<file path="src/rtl/sdf_bf_stage.sv">
// Radix-2 single-delay-feedback butterfly stage; drives and consumes an external LENGTH-deep delay line.
// Latency: first output (x[0]+x[LENGTH]) is registered LENGTH+1 cycles after x[0] is accepted.
// Backpressure: none; a missing sample mid-frame is zero-filled and flagged, and a sample arriving during flush is dropped and flagged.
// Build option: define SDF_BF_SAT_EN to saturate sum/diff to 18 bits; the default build wraps.
module sdf_bf_stage #(
  parameter int LENGTH = 16
) (
  input  logic        clk,
  input  logic        rst_n,
  input  logic        in_valid,
  input  logic [17:0] in_r,
  input  logic [17:0] in_i,
  input  logic [17:0] fb_in_r,
  input  logic [17:0] fb_in_i,
  output logic [17:0] fb_out_r,
  output logic [17:0] fb_out_i,
  output logic        out_valid,
  output logic [17:0] out_r,
  output logic [17:0] out_i,
  output logic        frame_err
);

  // Counter spans one full frame (2*LENGTH samples); LENGTH=1 still needs one bit.
  localparam int CW = (LENGTH > 1) ? $clog2(2 * LENGTH) : 1;
  localparam logic [CW-1:0] HALF   = CW'(LENGTH);
  localparam logic [CW-1:0] LAST_A = CW'(LENGTH - 1);

  typedef enum logic [1:0] {
    ST_IDLE,
    ST_RUN,
    ST_FLUSH
  } state_t;

  state_t          state_q, state_d;
  logic [CW-1:0]   cnt_q, cnt_d;
  logic            primed_q, primed_d;
  logic [17:0]     out_r_q, out_r_d;
  logic [17:0]     out_i_q, out_i_d;
  logic            out_valid_q, out_valid_d;
  logic            frame_err_q, frame_err_d;

  logic [17:0]     in_eff_r, in_eff_i;
  logic [17:0]     sum_r, sum_i, diff_r, diff_i;
  logic [17:0]     fb_r, fb_i;
  logic            phase_b;
  logic            flush_now;

`ifdef SDF_BF_SAT_EN
  // Clamp a 19-bit result into the 18-bit two's-complement range.
  function automatic logic [17:0] sat18(input logic [18:0] v);
    logic [17:0] res;
    if (v[18] != v[17]) begin
      res = v[18] ? 18'h20000 : 18'h1FFFF;
    end else begin
      res = v[17:0];
    end
    return res;
  endfunction
`endif

  // Butterfly arithmetic; a missing sample contributes zero.
  always_comb begin
    in_eff_r = in_valid ? in_r : 18'd0;
    in_eff_i = in_valid ? in_i : 18'd0;
`ifdef SDF_BF_SAT_EN
    sum_r  = sat18({fb_in_r[17], fb_in_r} + {in_eff_r[17], in_eff_r});
    sum_i  = sat18({fb_in_i[17], fb_in_i} + {in_eff_i[17], in_eff_i});
    diff_r = sat18({fb_in_r[17], fb_in_r} - {in_eff_r[17], in_eff_r});
    diff_i = sat18({fb_in_i[17], fb_in_i} - {in_eff_i[17], in_eff_i});
`else
    // Keeping the low 18 bits of the 19-bit result is plain 18-bit modular arithmetic.
    sum_r  = fb_in_r + in_eff_r;
    sum_i  = fb_in_i + in_eff_i;
    diff_r = fb_in_r - in_eff_r;
    diff_i = fb_in_i - in_eff_i;
`endif
  end

  // Phase decode; a RUN cycle at cnt=0 without a sample is the first flush cycle.
  always_comb begin
    phase_b   = (cnt_q >= HALF);
    flush_now = (state_q == ST_FLUSH) ||
                ((state_q == ST_RUN) && (cnt_q == '0) && !in_valid);
  end

  // Next-state, counter and output-register selection.
  always_comb begin
    state_d     = state_q;
    cnt_d       = cnt_q;
    primed_d    = primed_q;
    out_r_d     = out_r_q;
    out_i_d     = out_i_q;
    out_valid_d = 1'b0;
    frame_err_d = 1'b0;
    fb_r        = 18'd0;
    fb_i        = 18'd0;

    if (flush_now) begin
      // Drain the stored differences; the delay line refills with zeros.
      out_r_d     = fb_in_r;
      out_i_d     = fb_in_i;
      out_valid_d = 1'b1;
      if ((state_q == ST_FLUSH) && in_valid) begin
        frame_err_d = 1'b1;
      end
      if (cnt_q == LAST_A) begin
        state_d  = ST_IDLE;
        cnt_d    = '0;
        primed_d = 1'b0;
      end else begin
        state_d = ST_FLUSH;
        cnt_d   = cnt_q + CW'(1);
      end
    end else begin
      unique case (state_q)
        ST_IDLE: begin
          cnt_d = '0;
          if (in_valid) begin
            // Accept x[0] as a Phase A sample at cnt=0.
            fb_r        = in_r;
            fb_i        = in_i;
            out_r_d     = fb_in_r;
            out_i_d     = fb_in_i;
            out_valid_d = primed_q;
            cnt_d       = CW'(1);
            state_d     = ST_RUN;
          end
        end
        ST_RUN: begin
          // cnt=0 without a sample was taken as flush above, so a gap here is mid-frame.
          if (!in_valid) begin
            frame_err_d = 1'b1;
          end
          cnt_d = cnt_q + CW'(1);
          if (!phase_b) begin
            // Phase A: park the sample, emit the previous frame's differences.
            fb_r        = in_eff_r;
            fb_i        = in_eff_i;
            out_r_d     = fb_in_r;
            out_i_d     = fb_in_i;
            out_valid_d = primed_q;
          end else begin
            // Phase B: emit sums, park differences for the next half-frame.
            fb_r        = diff_r;
            fb_i        = diff_i;
            out_r_d     = sum_r;
            out_i_d     = sum_i;
            out_valid_d = 1'b1;
            primed_d    = 1'b1;
          end
        end
        default: begin
          state_d = ST_IDLE;
          cnt_d   = '0;
        end
      endcase
    end
  end

  // State and output registers with synchronous reset.
  always_ff @(posedge clk) begin
    if (!rst_n) begin
      state_q     <= ST_IDLE;
      cnt_q       <= '0;
      primed_q    <= 1'b0;
      out_r_q     <= 18'd0;
      out_i_q     <= 18'd0;
      out_valid_q <= 1'b0;
      frame_err_q <= 1'b0;
    end else begin
      state_q     <= state_d;
      cnt_q       <= cnt_d;
      primed_q    <= primed_d;
      out_r_q     <= out_r_d;
      out_i_q     <= out_i_d;
      out_valid_q <= out_valid_d;
      frame_err_q <= frame_err_d;
    end
  end

  // Delay-line input is held at zero while reset is asserted.
  always_comb begin
    fb_out_r = rst_n ? fb_r : 18'd0;
    fb_out_i = rst_n ? fb_i : 18'd0;
  end

  assign out_valid = out_valid_q;
  assign out_r     = out_r_q;
  assign out_i     = out_i_q;
  assign frame_err = frame_err_q;

endmodule

</file>
<file path="config.mk">
export PLATFORM = ihp-sg13g2
export DESIGN_NAME = sdf_bf_stage
export DESIGN_NICKNAME = d
export VERILOG_FILES = /design/src/rtl/sdf_bf_stage.sv
export SDC_FILE = /design/constraint.sdc
export NUM_CORES = 1
export LEC_CHECK = 0
export ABC_AREA = 1
export BUFFER_PORTS_ARGS = -buffer_cell sg13g2_buf_2
export CAP_MARGIN = 20
export CORE_UTILIZATION = 51
export DETAILED_ROUTE_END_ITERATION = 8
export PLACE_DENSITY = 0.9
export SYNTH_ARGS = -nofsm -noshare
export SYNTH_HDL_FRONTEND = slang
export SYNTH_SLANG_ARGS = --single-unit
</file>
<file path="constraint.sdc">
create_clock -name clk -period 4.15 [get_ports clk]
set_input_delay 1.245 -clock clk [delete_from_list [all_inputs] [get_ports clk]]
set_output_delay 1.245 -clock clk [all_outputs]
set_load 0.02 [all_outputs]
</file>
==> out/metrics.yaml, run 1 <==
drt-initial-drc-count: 802
area.sequential_um2: 2250
die_x_um: 172
row_count: 35
setup_viol: 20
crit_buf_inv: 26
ctsHoldBuffers: 0
critical_path_arrival_ns: 3.57
combPwrFrac: 0.375
violations: "negative setup slack"
grt_pass1_vias: 7318
clkSinkCount: 46
path_class: "in2out"
num_io_pins: 149
status: "complete, but fails checks"
crit_required_ns: 2.90
p_int_uw: 932
grt_usage: 0.135
grt_max_degree: 9
p_switching_uw: 426
power_density_nw_per_um2: 99.0
htreeDepth: 3
syn_area_um2: 9510
rsz0062_at_grt: "yes"
hpwl_mm: 20.8
worst_slew_pin_slew_ns: 0.459
final_cell_mix: "300 x buf_1, 143 x buf_2, 132 x a21oi_1"
hold_viol_final: 0
crit_path_end_kind: "output pin"
via_per_inst: 5.82
syn_inst: 867
ys_seq_area_frac: 0.237
timing.slew.headroom: 0.817
startpoint_type: "input pin"
drc: 0
portBuffers: 148
die-area_um2: 29400
cpLargestDelayFamily: "buffers and inverters"
insertion_delay_ns: 0.24
fmax_mhz: 208
slowest_delay_ns: 0.12
fillers: 789
p_clk_frac: 0.145
area_delta_synth_final_pct: 44.4
fanout_violations: 0
peakVddDrop_mv: 2.22
postLayoutSetupSlackWorst_ns: -0.661
ys_types: 28
synth_area_per_cell_um2: 11.0
hold_slack_ns: 0.309
start_util: 0.529
multi_input_area_um2: 6250
gr-total-overflow: 0
layout_commonest_cell: "buf_1"
fin_crit_sh: 1.16
min_path_type: "reg2reg"
utilization: 0.764
num_vias: 7846
drive_above_1_share: 0.231
wl_per_cell_um: 22.5
n_tap_cell: 0
p_sw_frac: 0.314
seqPwrFrac: 0.480
first_pass_iters: 4
cp_max_fo: 5
leakagePower_uw: 0.371
maxSlewViolCount: 0
fin_nets: 1423
ant_nets: 0
diodes: 0
die_y_um: 172
maxCapViolCount: 0
grt_first_pass_wirelength_mm: 46.3
cp_slowest_cell: "xnor2_1"
cts_tree: "done"
clockBufferDepth: 2
drt-total-wl_mm: 30.3
skew_ns: 0.0118
finalCriticalPeriod_ns: 4.81
coreArea_um2: 18000
gp_congestion: 0.564
antenna_found_initial: 0
synth.ff_latch_count: 46
yosys_warnings: 1
root_buffer: "buf_4"
cts_buffers: 9
clk_pin_slew_ns: 0.05
path_common_cell: "buf_1"
-- cells in the mapped netlist --
cell type / instances / area [um^2]
a21o_1: 3 / 38.1
inv_4: 4 / 43.5
xnor2_1: 32 / 464
a22oi_1: 1 / 10.8
inv_1: 123 / 670
buf_2: 5 / 45.4
buf_1: 31 / 225
tiehi: 1 / 7.26
dfrbpq_1: 46 / 2250
nand2b_1: 7 / 63.5
nor2_1: 56 / 406
and3_1: 6 / 76.2
nand2_1: 119 / 864
buf_16: 3 / 136
nor2_2: 1 / 10.9
inv_2: 3 / 21.8
a221oi_1: 8 / 116
nand2b_2: 3 / 43.5
nor2b_1: 4 / 36.3
a21oi_2: 16 / 232
and2_1: 1 / 9.07
o21ai_1: 70 / 635
nor3_1: 11 / 99.8
a21oi_1: 155 / 1410
nand2_2: 79 / 860
buf_4: 1 / 14.5
nand3_1: 74 / 671
nand3b_1: 4 / 50.8
-- metal layers --
metal / GRT usage / share of wire / wire length, um
Metal4: 0.0217 / 0.14 / 4200
Metal3: 0.191 / 0.39 / 11900
Metal5: 0.000123 / 0.0028 / 84
Metal2: 0.346 / 0.46 / 14100
-- power groups by stage --
stage               Sequential [uW]  Combinational [uW]  Clock, uW
floorplan                       677                 238          0
global placement                660                 407          0
detailed placement              661                 420          0
CTS                             652                 468        203
global route                    654                 558        219
finish                          653                 510        197
-- per-stage QoR --
| step | TNS, ns | power (uW) | instance area (um^2) | worst slack, ns | instances |
|---|---|---|---|---|---|
| 6_report | -8.08 | 1360 | 13700 | -0.661 | 1348 |
| 2_1_floorplan | -0.720 | 915 | 9890 | -0.166 | 912 |
| 3_5_place_dp | -4.12 | 1080 | 12500 | -0.448 | 1246 |
| 5_1_grt | -11.10 | 1430 | 13700 | -0.802 | 1348 |
| 3_3_place_gp | -2.61 | 1070 | 12500 | -0.315 | 1246 |
| 4_1_cts | -4.95 | 1320 | 13500 | -0.398 | 1349 |
-- worst min-delay path, cell delays in order, from the launching register on --
cell,delay [ns]
dfrbpq_1,0.18
nand2_1,0.04
a21oi_1,0.06
-- registers in the layout, indices dropped and copies added (netlist names) --
register,flops
out_i,18
out_r,18
cnt_q,5
state_q,2
frame_err,1
out_valid,1
primed_q,1
-- cell families (layout without fill, tap and decap cells) --
logic type	after synthesis	in the layout	synth area share
compound gates	253	253	0.256
xor+xnor	32	32	0.0488
buf+inv	170	606	0.122
flops	46	46	0.237
other cells	1	46	0.000763
simple gates	365	365	0.336
-- cell type report --
cell class	count	area share
inverter	130	0.0540
tie	46	0.0243
sequential	46	0.164
clock buffer	9	0.00951
multi-input combinational	650	0.455
timing repair buffer	465	0.292
clock inverter	2	0.000793
-- timing repair --
action / 4_1_cts / 5_1_grt
setup endpoints to repair: 16 / 23
pin swaps: 16 / 35
setup buffers: 94 / 48
resized for setup: 20 / 41
-- worst paths after layout --
check	start	depth (start not counted)	to	slack, ns
worst max-delay path	in_valid	31	fb_out_i[1]	-0.66
worst max register to register	state_q[0]	10	out_i[3]	2.36
worst min-delay path	out_r[15]	2	out_r[15]	0.31
worst min register to register	out_r[15]	2	out_r[15]	0.31
Note: power is estimated with default switching activity, not from simulation.
==> run 2, diff against run 1 <==
PLACE_DENSITY = 0.79   (was 0.9)
RECOVER_POWER = 25   (was unset)
==> run 2 against run 1 <==
  * The run still ends with negative setup slack unresolved
  * Cell area down 3.3%
  * Final cell count down 1.9%
  * Core utilization down 2.5 points
  * Non-clock buffer count down 25
  * Global-route usage down 1.5 points
  * Die area unchanged
  * Maximum frequency up 5.3%
  * Clock skew down 0.0043 ns
  * Via count down 10%
  * Critical endpoint is now fb_out_i[11]
  * Largest cell class unchanged
==> out/metrics.yaml, run 2 (synthesis gave the netlist of run 1 again) <==
cp_slowest_cell: "o21ai_1"  # was xnor2_1
fmax_mhz: 219  # was 208 MHz
first_pass_iters: 5  # was 4
fanout_violations: 0  # unchanged
setup_viol: 16  # was 20
ctsHoldBuffers: 0  # unchanged
path_class: "in2out"  # unchanged
drt-initial-drc-count: 422  # was 802
fin_nets: 1398  # was 1423
clockBufferDepth: 2  # unchanged
n_tap_cell: 0  # unchanged
power_density_nw_per_um2: 98.7  # was 99.0 nW/um^2
leakagePower_uw: 0.362  # was 0.371 uW
insertion_delay_ns: 0.24  # about the same
cts_buffers: 9  # unchanged
coreArea_um2: 18000  # unchanged
grt_pass1_vias: 6754  # was 7318
die-area_um2: 29400  # unchanged
grt_first_pass_wirelength_mm: 41.4  # was 46.3 mm
slowest_delay_ns: 0.14  # was 0.12 ns
peakVddDrop_mv: 1.84  # was 2.22 mV
maxCapViolCount: 0  # unchanged
via_per_inst: 5.33  # was 5.82
crit_required_ns: 2.90  # about the same
worstRegToRegCells: 12  # was 10
portBuffers: 148  # unchanged
clkSinkCount: 46  # unchanged
wl_metal2_mm: 13.6  # was 14.1 mm
hpwl_mm: 20.3  # was 20.8 mm
num_io_pins: 149  # unchanged
place_ws_ns: -0.389  # was -0.448 ns
antenna_found_initial: 0  # unchanged
layout_commonest_cell: "buf_1"  # unchanged
diodes: 0  # unchanged
min_path_type: "reg2reg"  # unchanged
final_cell_mix: "302 x buf_1, 142 x a21oi_1, 126 x buf_2"  # was 300 x buf_1, 143 x buf_2, 132 x a21oi_1
root_buffer: "buf_4"  # unchanged
finalCriticalPeriod_ns: 4.57  # was 4.81 ns
die_y_um: 172  # unchanged
setup_tns_ns: -4.40  # was -8.08 ns
cp_max_fo: 7  # was 5
htreeDepth: 3  # unchanged
violations: "negative setup slack"  # unchanged
drt-total-wl_mm: 26.0  # was 30.3 mm
wl_per_cell_um: 19.7  # was 22.5 um
row_count: 35  # unchanged
startpoint_type: "input pin"  # unchanged
drc: 0  # unchanged
area_delta_synth_final_pct: 39.6  # was 44.4%
die_x_um: 172  # unchanged
crit_path_end_kind: "output pin"  # unchanged
gp_congestion: 0.542  # was 0.564
cts_tree: "done"  # unchanged
rsz0062_at_grt: "yes"  # unchanged
maxSlewViolCount: 0  # unchanged
num_vias: 7049  # was 7846
crit_buf_inv: 11  # was 26
ant_nets: 0  # unchanged
postLayoutSetupSlackWorst_ns: -0.417  # was -0.661 ns
drive_above_1_share: 0.203  # was 0.231
wl_metal3_mm: 11.0  # was 11.9 mm
grt_max_degree: 9  # unchanged
cpLargestDelayFamily: "compound AO/OA/AOI/OAI gates"  # was buffers and inverters
fin_crit_sh: 1.10  # was 1.16
grt_usage: 0.119  # was 0.135
hold_viol_final: 0  # unchanged
path_common_cell: "buf_1"  # unchanged
hold_depth: 2  # unchanged
critical_path_arrival_ns: 3.32  # was 3.57 ns
metal4_length_mm: 1.45  # was 4.20 mm
start_util: 0.529  # unchanged
crit_cells: 26  # was 31
status: "complete, but fails checks"  # unchanged
clk_pin_slew_ns: 0.05  # about the same
worst_slew_pin_slew_ns: 0.416  # was 0.459 ns
gr-total-overflow: 0  # unchanged
timing.slew.headroom: 0.834  # was 0.817
skew_ns: 0.00756  # was 0.0118 ns
-- run 2: power by group --
| group | internal (uW) | total, uW | switching, uW |
|---|---|---|---|
| Clock | 81.7 | 199 | 117 |
| Sequential | 640 | 652 | 11.6 |
| Combinational | 188 | 460 | 272 |
| Total | 910 | 1310 | 400 |
-- run 2: worst paths after layout --
| check | from | to | slack (ns) |
|---|---|---|---|
| worst max-delay path | in_valid | fb_out_i[11] | -0.42 |
| worst min-delay path | out_i[1] | out_i[1] | 0.30 |
| worst max register to register | state_q[0] | out_r[8] | 2.14 |
| worst min register to register | out_i[1] | out_i[1] | 0.30 |
-- run 2: metal layers --
layer	vias to the layer above	share of wire	GRT usage
Metal1	3739	-	-
Metal4	2	0.056	0.00650
Metal5	-	0.000038	0
Metal3	254	0.42	0.176
Metal2	3054	0.52	0.310
-- run 2: tightest hold or removal path: stages, from the launching register on --
cell and delay (ns):
dfrbpq_1 0.18, inv_1 0.03, a221oi_1 0.06
-- run 2: area by class of cell --
type	count	area, um^2
clock buffers	9	131
clock inverters	2	10.9
fillers	955	4700
inverters	130	737
multi-input cells	650	6170
flip-flops and latches	46	2250
tie cells	46	334
repair buffers	440	3640
-- run 2: stage by stage --
step | power, uW | cell area [um^2] | hold WS [ns] | util | std cells
after floorplan | 915 | 9890 | 0.300 | - | 912
after global placement | 1070 | 12500 | 0.289 | 0.696 | 1251
after detailed placement | 1080 | 12500 | 0.294 | 0.696 | 1251
after CTS | 1310 | 13300 | 0.309 | 0.739 | 1325
after global routing | 1380 | 13300 | 0.321 | 0.739 | 1323
final | 1310 | 13300 | 0.304 | 0.739 | 1323
-- run 2: repair_timing --
| item | CTS | global route |
|---|---|---|
| pin swaps | 18 | 29 |
| setup endpoints to repair | 14 | 27 |
| resized for setup | 14 | 8 |
| setup buffers | 64 | 15 |
| endpoints found under the hold margin | 0 | 0 |
==> run 3, diff against run 2 <==
==> constraint.sdc (replaced) <==
create_clock -name clk -period 4.15 [get_ports clk]
set_input_delay 0.2075 -clock clk [delete_from_list [all_inputs] [get_ports clk]]
set_output_delay 0.2075 -clock clk [all_outputs]
set_load 0.02 [all_outputs]
==> run 3 against run 2 <==
  * The flow now finishes without violations
  * First-iteration DRC count decreased by 19%
  * Register-to-register slack got worse by 0.07 ns
  * Count of clock-buffer cells in the layout unchanged
  * Via count decreased by 15%
  * Global-route usage decreased by 1.5 points
  * Hold slack got worse by 0.13 ns
  * Final cell count decreased by 18%
  * Sequential power about the same
  * Die area unchanged
  * Sequential share of layout area increased by 3.0 points
  * Maximum frequency increased by 60%
  * Power decreased by 7.5%
==> out/metrics.yaml, run 3 (synthesis gave the netlist of run 1 again) <==
clockBufferDepth: 2  # unchanged
metal4_usage: 0.000774  # was 0.00650
row_count: 35  # unchanged
via_per_inst: 5.52  # was 5.33
hold_viol_final: 0  # unchanged
fin_nets: 1163  # was 1398
drt-initial-drc-count: 343  # was 422
place_inst: 1077  # was 1251
grt_usage: 0.104  # was 0.119
worst_slew_pin_slew_ns: 0.353  # was 0.416 ns
ant_nets: 0  # unchanged
area_delta_synth_final_pct: 18.4  # was 39.6%
root_buffer: "buf_4"  # unchanged
setup_viol: 0  # was 16
maxCapViolCount: 0  # unchanged
rr_startpoint: "state_q[0]"  # unchanged
insertion_delay_ns: 0.23  # was 0.24 ns
rsz0062_at_grt: "no"  # was yes
min-delay-start: "rst_n"  # was out_i[1]
rr_endpoint: "out_i[15]"  # was out_r[8]
die-area_um2: 29400  # unchanged
layout_commonest_cell: "a21oi_1"  # was buf_1
timing.slew.headroom: 0.859  # was 0.834
setup_tns_ns: 0  # was -4.40 ns
num_io_pins: 149  # unchanged
grt_max_degree: 9  # unchanged
cp_max_fo: 8  # was 7
htreeDepth: 3  # unchanged
power_density_nw_per_um2: 108  # was 98.7 nW/um^2
busiest_layer: "Metal2"  # unchanged
ctsHoldBuffers: 0  # unchanged
start_util: 0.529  # unchanged
final-instance-count-excl-fill: 1088  # was 1323
antenna_found_initial: 0  # unchanged
metal3_usage: 0.165  # was 0.176
wl_per_cell_um: 20.7  # was 19.7 um
num_vias: 6008  # was 7049
clk_pin_slew_ns: 0.05  # about the same
holdPathEnd: "primed_q"  # was out_i[1]
coreArea_um2: 18000  # unchanged
die_y_um: 172  # unchanged
gr-total-overflow: 0  # unchanged
clkSinkCount: 46  # unchanged
min_path_type: "in2reg"  # was reg2reg
hpwl_mm: 19.0  # was 20.3 mm
cts_setup_buffers: 0  # was 64
n_tap_cell: 0  # unchanged
status: "complete, no violations"  # was complete, but fails checks
grt_pass1_vias: 6015  # was 6754
peakVddDrop_mv: 2.97  # was 1.84 mV
die_x_um: 172  # unchanged
grt_first_pass_wirelength_mm: 36.0  # was 41.4 mm
regToRegSetupSlack_ns: 2.07  # was 2.14 ns
maxSlewViolCount: 0  # unchanged
drt-total-wl_mm: 22.5  # was 26.0 mm
drc: 0  # unchanged
portBuffers: 148  # unchanged
crit_required_ns: 3.94  # was 2.90 ns
final_cell_mix: "155 x a21oi_1, 125 x inv_1, 119 x nand2_1"  # was 302 x buf_1, 142 x a21oi_1, 126 x buf_2
finalCriticalPeriod_ns: 2.85  # was 4.57 ns
skew_ns: 0.00539  # was 0.00756 ns
crit_path_end_kind: "output pin"  # unchanged
fmax_mhz: 351  # was 219 MHz
path_class: "in2out"  # unchanged
gp_congestion: 0.552  # was 0.542
worstRegToRegCells: 12  # unchanged
cts_buffers: 9  # unchanged
first_pass_iters: 5  # unchanged
leakagePower_uw: 0.455  # was 0.362 uW
cts_tree: "done"  # unchanged
hold_depth: 3  # was 2
startpoint_type: "input pin"  # unchanged
grtUsagemetal2: 0.262  # was 0.310
fanout_violations: 0  # unchanged
fin_crit_sh: 0.687  # was 1.10
critical_path_arrival_ns: 2.64  # was 3.32 ns
diodes: 0  # unchanged
cts-resized-gates: 0  # was 14
drive_above_1_share: 0.214  # was 0.203
==> run 3: cell types whose count changed in the layout (fill, tap and decap cells not counted) <==
cell	before	now
a21oi_1	142	155
a21oi_2	29	16
buf_1	302	87
buf_16	1	0
buf_2	126	118
buf_8	11	0
inv_1	124	125
inv_2	4	3
nand2_1	118	119
nand2_2	80	79
==> run 3: cell type report <==
cell class / instances / area, um^2
Tie cell: 46 / 334
Clock buffer: 9 / 131
Fill cell: 1088 / 6710
Multi-Input combinational cell: 650 / 6090
Inverter: 130 / 735
Timing Repair Buffer: 205 / 1700
Sequential cell: 46 / 2250
Clock inverter: 2 / 10.9
==> run 3: power breakdown <==
part           internal, uW  switching (uW)
clock network          81.6             111
logic                   129             239
registers               640            11.0
total                   851             361
==> run 3: stage by stage <==
step	worst slack (ns)	hold WS (ns)	power [uW]	utilization	cell area [um^2]
4_1_cts	1.31	0.149	1230	0.630	11300
2_1_floorplan	1.87	0.295	913	-	9840
3_3_place_gp	1.40	0.294	1020	0.622	11200
3_5_place_dp	1.33	0.295	1030	0.622	11200
5_1_grt	0.975	0.137	1290	0.627	11300
6_report	1.30	0.173	1210	0.627	11300
==> run 3: how the worst max path moves through the flow <==
stage               cells past startpoint      from  slack, ns           end
floorplan                              26  in_valid       1.87  fb_out_i[17]
global placement                       26  in_valid       1.40  fb_out_i[17]
detailed placement                     26  in_valid       1.33  fb_out_i[17]
CTS                                    25  in_valid       1.31  fb_out_i[16]
global route                           25  in_valid       0.98  fb_out_i[16]
finish                                 25  in_valid       1.30  fb_out_i[16]
==> run 3: per-layer routing <==
layer	wire length, um	share of wire
Metal2	12000	0.53
Metal3	9930	0.44
Metal4	592	0.026
Metal5	0	0
==> run 3: critical path, stage by stage <==
cell and delay (ns):
buf_2 0.10, buf_1 0.20, nand2_2 0.11, xnor2_1 0.17, a21oi_2 0.10, a21oi_2 0.06
a21oi_2 0.09, o21ai_1 0.12, a21oi_2 0.11, a21oi_2 0.09, inv_2 0.05, nand3_1 0.07
o21ai_1 0.09, nand3_1 0.11, o21ai_1 0.10, nand3_1 0.10, o21ai_1 0.09, nand3_1 0.11
o21ai_1 0.09, nand2_2 0.09, a21oi_2 0.09, a21oi_1 0.07, o21ai_1 0.05, a21oi_1 0.10
buf_2 0.12
